**src/rtl/cpu_pkg.sv**
```systemverilog
// Shared CPU definitions: fetch FSM states, opcode field layout, sign extension.
package cpu_pkg;

  typedef enum logic [0:0] {
    FETCH = 1'b0,
    EXEC  = 1'b1
  } fetch_state_t;

  // Opcode field for the default 16-bit instruction word; it always occupies
  // the top OPC_W bits of the word, whatever the word width.
  localparam int OPC_MSB = 15;
  localparam int OPC_LSB = 13;
  localparam int OPC_W   = OPC_MSB - OPC_LSB + 1;

  // Sign-extend the low w bits of v to 32 bits (1 <= w <= 32).
  function automatic logic [31:0] sext(input logic [31:0] v, input int w);
    logic signed [31:0] t;
    t = $signed(v << (32 - w));
    return t >>> (32 - w);
  endfunction

endpackage

```
**src/rtl/pc_fetch_unit_if.sv**
```systemverilog
// Instruction memory fetch bus: req held until ack, data valid with ack.
interface pc_fetch_unit_if #(
  parameter int PW = 8,
  parameter int IW = 16
);
  logic          imem_req;
  logic [PW-1:0] imem_addr;
  logic          imem_ack;
  logic [IW-1:0] imem_rdata;

  modport master (output imem_req, output imem_addr, input imem_ack, input imem_rdata);
  modport slave  (input imem_req, input imem_addr, output imem_ack, output imem_rdata);
endinterface

```
**src/rtl/pc_fetch_unit_pc_next_calc.sv**
```systemverilog
// Next-PC computation; pure combinational so a branch predictor can reuse it.
module pc_next_calc
  import cpu_pkg::*;
#(
  parameter int PW   = 8,
  parameter int OFFW = 8
) (
  input  logic [PW-1:0]   pc,
  input  logic [OFFW-1:0] offset,
  input  logic            pc_incr,
  input  logic            pc_relbranch,
  output logic [PW-1:0]   pc_next
);

  logic [PW-1:0] off_ext;

  // Branch wins over increment; neither means stay put (halt idiom).
  always_comb begin
    off_ext = PW'(sext(32'(offset), OFFW));
    pc_next = pc;
    if (pc_relbranch)  pc_next = pc + off_ext;
    else if (pc_incr)  pc_next = pc + PW'(1);
  end

endmodule

```
**src/rtl/pc_fetch_unit.sv**
```systemverilog
// Program counter owner: fetches one word per step, holds it for the decoder,
// then updates the PC from the decoder's increment/branch decision.
module pc_fetch_unit
  import cpu_pkg::*;
#(
  parameter int PW       = 8,
  parameter int IW       = 16,
  parameter int OFFW     = 8,
  parameter int RESET_PC = 0,
  parameter int CW       = 16
) (
  input  logic                 clock,
  input  logic                 nReset,
  pc_fetch_unit_if.master      imem,
  input  logic                 stall,
  input  logic                 PCincr,
  input  logic                 PCrelbranch,
  output logic [IW-1:0]        instr,
  output logic [OPC_W-1:0]     opcode,
  output logic                 instr_valid,
  output logic [CW-1:0]        retired
);

  fetch_state_t  state_q, state_d;
  logic [PW-1:0] pc_q, pc_d, pc_next;
  logic [IW-1:0] instr_q, instr_d;
  logic [CW-1:0] retired_q, retired_d;

  pc_next_calc #(.PW(PW), .OFFW(OFFW)) u_next (
    .pc           (pc_q),
    .offset       (instr_q[OFFW-1:0]),
    .pc_incr      (PCincr),
    .pc_relbranch (PCrelbranch),
    .pc_next      (pc_next)
  );

  // State and datapath registers, all cleared asynchronously.
  always_ff @(posedge clock or negedge nReset) begin
    if (!nReset) begin
      state_q   <= FETCH;
      pc_q      <= PW'(RESET_PC);
      instr_q   <= '0;
      retired_q <= '0;
    end else begin
      state_q   <= state_d;
      pc_q      <= pc_d;
      instr_q   <= instr_d;
      retired_q <= retired_d;
    end
  end

  // Next state: wait for ack in FETCH, wait for !stall in EXEC.
  always_comb begin
    state_d = FETCH;
    case (state_q)
      FETCH:   state_d = imem.imem_ack ? EXEC : FETCH;
      EXEC:    state_d = stall ? EXEC : FETCH;
      default: state_d = FETCH;
    endcase
  end

  // Datapath: latch word on ack; on leaving EXEC update PC and retire.
  always_comb begin
    pc_d      = pc_q;
    instr_d   = instr_q;
    retired_d = retired_q;
    case (state_q)
      FETCH: if (imem.imem_ack) instr_d = imem.imem_rdata;
      EXEC: if (!stall) begin
        pc_d      = pc_next;
        retired_d = (&retired_q) ? retired_q : retired_q + CW'(1);
      end
      default: ;
    endcase
  end

  // Outputs decode from registers only; req is also killed by reset directly
  // so it drops the moment reset asserts rather than at the next edge.
  always_comb begin
    imem.imem_req  = (state_q == FETCH) && nReset;
    imem.imem_addr = pc_q;
    instr_valid    = (state_q == EXEC);
    instr          = instr_q;
    opcode         = instr_q[IW-1 -: OPC_W];
    retired        = retired_q;
  end

endmodule

```
**src/flat_wrapper.sv**
```systemverilog
// flat-port wrapper written by rule: the top's interface ports become plain ports
module pc_fetch_unit_flat import cpu_pkg::*;
#(
  parameter int PW       = 8,
  parameter int IW       = 16,
  parameter int OFFW     = 8,
  parameter int RESET_PC = 0,
  parameter int CW       = 16
)
  (clock, nReset, stall, PCincr, PCrelbranch, instr, opcode, instr_valid, retired, imem_imem_req, imem_imem_addr, imem_imem_ack, imem_imem_rdata);
  pc_fetch_unit_if #(.PW(PW), .IW(IW)) imem_i ();
  input  logic clock;
  input  logic nReset;
  input  logic stall;
  input  logic PCincr;
  input  logic PCrelbranch;
  output logic [IW-1:0] instr;
  output logic [OPC_W-1:0] opcode;
  output logic instr_valid;
  output logic [CW-1:0] retired;
  output wire logic [$bits(imem_i.imem_req)-1:0] imem_imem_req;
  output wire logic [$bits(imem_i.imem_addr)-1:0] imem_imem_addr;
  input wire logic [$bits(imem_i.imem_ack)-1:0] imem_imem_ack;
  input wire logic [$bits(imem_i.imem_rdata)-1:0] imem_imem_rdata;
  assign imem_imem_req = imem_i.imem_req;
  assign imem_imem_addr = imem_i.imem_addr;
  assign imem_i.imem_ack = imem_imem_ack;
  assign imem_i.imem_rdata = imem_imem_rdata;
  pc_fetch_unit #(.PW(PW), .IW(IW), .OFFW(OFFW), .RESET_PC(RESET_PC), .CW(CW)) u_core (.clock(clock), .nReset(nReset), .imem(imem_i), .stall(stall), .PCincr(PCincr), .PCrelbranch(PCrelbranch), .instr(instr), .opcode(opcode), .instr_valid(instr_valid), .retired(retired));
endmodule
```
**config.mk**
```make
export PLATFORM = ihp-sg13g2
export DESIGN_NAME = pc_fetch_unit_flat
export DESIGN_NICKNAME = d
export VERILOG_FILES = /design/src/rtl/cpu_pkg.sv /design/src/rtl/pc_fetch_unit_if.sv /design/src/rtl/pc_fetch_unit_pc_next_calc.sv /design/src/rtl/pc_fetch_unit.sv /design/src/flat_wrapper.sv
export SDC_FILE = /design/constraint.sdc
export NUM_CORES = 1
export LEC_CHECK = 0
export BUFFER_PORTS_ARGS = -buffer_cell sg13g2_buf_2
export CAP_MARGIN = 20
export CORE_MARGIN = 20
export CORE_UTILIZATION = 35
export DETAILED_ROUTE_END_ITERATION = 12
export PLACE_DENSITY_LB_ADDON = 0.2
export SYNTH_ARGS = -nofsm -noshare
export SYNTH_HDL_FRONTEND = slang
export SYNTH_HIERARCHICAL = 1
export SYNTH_SLANG_ARGS = --single-unit
```
**constraint.sdc**
```tcl
create_clock -name clock -period 1.1 [get_ports clock]
set_input_delay 0 -clock clock [delete_from_list [all_inputs] [get_ports clock]]
set_output_delay 0 -clock clock [all_outputs]
set_load 0.005 [all_outputs]
```
==> flow_summary.json, run 1 <==
{
  "status": "finished with violations",
  "violations": "setup timing",
  "register_area_mm2": 0.002021,
  "setup_viol": 5,
  "drive_gt1_share_pct": 29.09,
  "worst_slack_ps": -38.02,
  "taps": 0,
  "htreeDepth": 3,
  "worstMarginPinSlew_ps": 259.9,
  "p_per_area_mw_per_mm2": 945.2,
  "mostFrequentLayoutCells": "buf_2 (76), buf_1 (46), dfrbpq_1 (34)",
  "gp_congestion": 0.4929,
  "cap_violations": 0,
  "detail_route.wl_per_cell_um": 24.00,
  "yosys_warnings": 5,
  "hold_class": "in2async",
  "drv_fanout": 0,
  "clock-sinks": 41,
  "antennaDiodeCount": 0,
  "finClkSkew_ps": 5.279,
  "core-area_mm2": 0.01148,
  "multi_input_area_mm2": 0.002016,
  "die_w_um": 148.8,
  "period_needed_ps": 1138,
  "end_kind": "flop",
  "place_hpwl_um": 6945,
  "area_growth_pct": 36.87,
  "fin_crit_sh_pct": 103.5,
  "clock_latency_ps": 230,
  "cp_data_arrival_time_ps": 1250,
  "wl_um": 9239,
  "fmax_mhz": 878.7,
  "irDropWorstVdd_v": 0.01235,
  "pin_count": 67,
  "critPathRequiredTime_ps": 1220,
  "yosysSeqAreaShare_pct": 48.47,
  "synthCells": 236,
  "die_h_um": 148.8,
  "synthDistinctLibCells": 31,
  "grt_pass1_vias": 2287,
  "cts_root_buf": "buf_4",
  "rsz0062_at_grt": "true",
  "nets": 402,
  "clk_pin_slew_worst_paths_ps": 50,
  "dr.pass1.iters": 4,
  "grt-ovfl-total": 0,
  "postRouteAntennaNets": 0,
  "wl_metal2_um": 5351,
  "antenna_found_initial": 0,
  "ys_ff_latch": 41,
  "finalMaxSlewViolations": 0,
  "timing_hold_violations_final": 0,
  "reg2reg_slack_ps": -40,
  "syn_area_mm2": 0.004144,
  "drc": 0,
  "layout_commonest_cell": "buf_2",
  "crit_type": "reg2reg",
  "port-buffer-count": 66,
  "initial_core_util_pct": 36.09,
  "numCtsBuffers": 9,
  "die-area_mm2": 0.02214,
  "wl_metal3_um": 3833,
  "start_kind": "flop",
  "clockBufferDepth": 2,
  "cp_max_fo": 4,
  "cts_tree": "built",
  "viasPerCell": 5.491,
  "grt_pass1_wl_um": 14530,
  "vias": 2114,
  "synth.avg_cell_area_um2": 17.56,
  "grt_util_all_layers_pct": 5.876,
  "grt_max_degree": 9,
  "drtIter0Drc": 86,
  "synthesis.nets": 258,
  "power.leakage_nw": 388.9,
  "wl_metal4_um": 54,
  "power.total_mw": 5.361,
  "placementRows": 28,
  "relSlewSlack_pct": 89.64,
  "fillCellCount": 715,
  "place_ws_ps": -41.08
}
==> repair_timing <==
action	CTS	global route
pin swaps	7	15
hold endpoints to repair	17	0
cloned	0	0
setup endpoints to repair	7	19
setup buffers	5	3
hold buffers	17	0
gates resized for setup	5	13
==> cells in the mapped netlist (all sizes together) <==
library cell,instances,area [um2]
dfrbpq,41,2009
mux2,31,564.3
a21oi,17,159.7
nand2,16,123.4
o21ai,13,117.9
inv,12,65.32
nor2,12,87.09
buf,11,87.09
nand3,11,99.79
nor3,11,99.79
nand4,10,108.9
xnor2,8,116.1
xor2,8,116.1
and2,5,45.36
and3,5,63.50
nor2b,5,45.36
or2,5,48.99
a21o,4,52.62
a22oi,3,32.55
nand2b,3,27.22
and4,2,29.03
nor4,2,32.66
or3,1,12.70
==> logic make-up (layout without fill, tap and decap cells) <==
kind of cell / Yosys count / count (layout) / share of synthesized area [%]
multiplexers: 31 / 31 / 13.62
buffers and inverters: 23 / 172 / 3.678
AO/OA/AOI/OAI: 37 / 37 / 8.754
AND/OR/NAND/NOR: 88 / 88 / 19.88
XOR/XNOR: 16 / 16 / 5.604
flip-flops: 41 / 41 / 48.47
==> routing by layer <==
metal,share of wire (%),track usage (%),vias up
Metal5,0,0,-
Metal4,0.58,0,0
Metal3,41,8.944,19
Metal2,58,15.36,939
Metal1,-,-,1156
==> sequential cells by signal, summed over array words and instances (netlist names) <==
signal and count:
u_core/imem.imem_addr 8, u_core/instr_valid 1, u_core/retired 16, u_core/instr 16
==> power by group <==
group          switching [mW]  internal, mW
sequential              0.235          2.53
combinational           0.872          1.04
clock                   0.364         0.320
total                    1.47          3.89
==> area by class of cell <==
type / instances / share of cell area [%]
Clock buffer: 9 / 2.303
Inverter: 12 / 1.152
Multi-Input combinational cell: 172 / 35.54
Timing Repair Buffer: 144 / 24.70
Sequential cell: 41 / 35.64
Clock inverter: 7 / 0.6718
==> critical path, cell delays in order, from the launching register on <==
cell      delay [ps]
dfrbpq_2         200
a22oi_1          100
buf_2            110
o21ai_1           80
nand3_1          100
xor2_1           120
o21ai_1          100
xnor2_1          110
mux2_1           100
==> worst paths after layout <==
kind                                               start                        to  depth (start not counted)
worst max-delay path            u_core/imem.imem_addr[1]  u_core/imem.imem_addr[4]                          8
worst min-delay path                              nReset        u_core/retired[11]                          1
worst max register to register  u_core/imem.imem_addr[1]  u_core/imem.imem_addr[4]                          8
worst min register to register        u_core/retired[12]        u_core/retired[12]                          1
max in group asynchronous                         nReset           u_core/instr[2]                          3
min in group clock                         imem_imem_ack        u_core/instr_valid                          4
==> per-stage QoR <==
stage / instance area (um2) / utilization [%] / cells / setup TNS [ps] / hold slack [ps]
global route: 5672 / 49.40 / 385 / -583.2 / 21.07
CTS: 5597 / 48.75 / 383 / -52.10 / 32.31
detailed placement: 5095 / 44.37 / 345 / -161.0 / 191.1
floorplan: 4150 / - / 236 / 0 / 60.56
finish: 5672 / 49.40 / 385 / -88.61 / 31.12
global placement: 5095 / 44.37 / 345 / -45.43 / 189.0
(Power assumes the default switching activity.)
==> inputs of run 2 (changes only) <==
clock period = 0.9 ns   (was 1.1 ns; I/O delays follow)
==> run 2 against run 1 <==
Compared with the run above:
- the flow still finishes with violations (setup timing)
- critical path depth shrank 1
- highest routed layer unchanged
- sequential cell count is the same
- via count grew 8.4%
- sequential power grew 23%
==> flow_summary.json, run 2 (synthesized netlist as in run 1, its figures left out) <==
{
  "numCtsBuffers": 9,
  "final_cells": 432,
  "power.leakage_nw": 369.7,
  "post-route-util_pct": 53.37,
  "swShare_pct": 27.69,
  "setup_viol": 22,
  "cap_violations": 0,
  "hold_class": "in2async",
  "drv_fanout": 0,
  "holdWs_ps": 21.54,
  "fin_crit_sh_pct": 127.8,
  "timing_hold_violations_final": 0,
  "place_hpwl_um": 7384,
  "die-area_mm2": 0.02214,
  "die_w_um": 148.8,
  "finClkSkew_ps": 3.905,
  "drive_gt1_share_pct": 31.48,
  "irDropWorstVdd_v": 0.008719,
  "p_sw_mw": 1.891,
  "port-buffer-count": 66,
  "critPathRequiredTime_ps": 1020,
  "drtIter0Drc": 113,
  "grt_max_degree": 9,
  "violations": "setup timing",
  "pwr-share-seq_pct": 49.8,
  "antennaDiodeCount": 0,
  "pin_count": 67,
  "register_area_mm2": 0.002034,
  "drc": 0,
  "period_needed_ps": 1150,
  "area_growth_pct": 47.85,
  "clock-sinks": 41,
  "postRouteAntennaNets": 0,
  "layout_commonest_cell": "buf_1",
  "dr.pass1.iters": 4,
  "rsz0062_at_grt": "true",
  "grt-ovfl-total": 0,
  "place_ws_ps": -242.3,
  "mostFrequentLayoutCells": "buf_1 (85), buf_2 (81), mux2_1 (30)",
  "grt_pass1_vias": 2471,
  "cts_tree": "built",
  "htreeDepth": 3,
  "cp_data_arrival_time_ps": 1270,
  "clockBufferDepth": 2,
  "status": "finished with violations",
  "start_kind": "flop",
  "grt_pass1_wl_um": 15540,
  "multi_input_area_mm2": 0.002059,
  "wl_metal2_um": 5714,
  "fmax_mhz": 869.5,
  "initial_core_util_pct": 36.09,
  "wl_metal4_um": 38,
  "p_per_area_mw_per_mm2": 1115,
  "power.total_mw": 6.830,
  "antenna_found_initial": 0,
  "die_h_um": 148.8,
  "detail_route.wl_per_cell_um": 22.78,
  "pwr-share-comb_pct": 38.0,
  "taps": 0,
  "wl_metal3_um": 4090,
  "p_int_mw": 4.939,
  "clockPowerShare_pct": 12.3,
  "end_kind": "flop",
  "worst_slack_ps": -250.1,
  "grt_util_all_layers_pct": 6.261,
  "crit_type": "reg2reg",
  "clock_latency_ps": 230,
  "vias": 2292,
  "wl_um": 9843,
  "core-area_mm2": 0.01148,
  "finalMaxSlewViolations": 0,
  "viasPerCell": 5.306,
  "dpl.cell_count": 384,
  "relSlewSlack_pct": 91.85,
  "worstMarginPinSlew_ps": 204.3,
  "placementRows": 28,
  "cts_root_buf": "buf_4",
  "cp_max_fo": 4,
  "gp_congestion": 0.5208,
  "fillCellCount": 673,
  "clk_pin_slew_worst_paths_ps": 50,
  "nets": 449
}
run 2: path summary, 6_finish.rpt:
path                                             to                     start  cells after the start  slack [ps]
hold reg to reg                     u_core/instr[8]           u_core/instr[8]                      1         330
min in group clock                u_core/retired[0]                     stall                      5         110
max in group asynchronous           u_core/instr[0]                    nReset                      2         600
setup / recovery           u_core/imem.imem_addr[7]  u_core/imem.imem_addr[1]                      7        -250
hold / removal                    u_core/retired[3]                    nReset                      1          20
setup reg to reg           u_core/imem.imem_addr[7]  u_core/imem.imem_addr[1]                      7        -250
run 2: through the flow:
stage	TNS, ps	instance area (um2)
floorplan	-1079	4184
global placement	-2683	5416
detailed placement	-3237	5416
CTS	-2724	6076
global route	-4438	6127
finish	-3064	6127
run 2: area by class of cell:
cell class | instances | share of cell area, %
multi-input combinational | 172 | 33.61
sequential | 41 | 33.20
timing repair buffer | 191 | 29.38
clock buffer | 9 | 2.132
inverter | 12 | 1.066
clock inverter | 7 | 0.6219
run 2: worst max-delay path: stages (launching register included):
cell and delay [ps]:
dfrbpq_2 190, nor2_1 160, o21ai_1 120, a21o_2 170, and3_1 100, nor3_1 90, o21ai_1 90, mux2_1 110
run 2: per-layer routing:
| metal | global-route usage, % | up-vias | share of wire [%] |
|---|---|---|---|
| Metal3 | 9.425 | 11 | 42 |
| Metal4 | 0 | 0 | 0.39 |
| Metal1 | - | 1255 | - |
| Metal5 | 0 | - | 0 |
| Metal2 | 16.50 | 1026 | 58 |
run 2: repair_timing:
item / CTS / global route
setup endpoints to repair: 34 / 31
gates resized for setup: 24 / 13
setup buffers: 18 / 2
hold buffers: 17 / 0
pin swaps: 22 / 8
endpoints found under the hold margin: 17 / 0
run 2: power by group through the flow:
stage                     clock [mW]  combinational, mW  sequential [mW]
final                          0.837               2.59             3.40
after floorplan                    0               1.18             3.45
after global placement             0               2.28             3.40
after global routing           0.943               2.85             3.45
after CTS                      0.873               2.56             3.40
after detailed placement           0               2.29             3.41
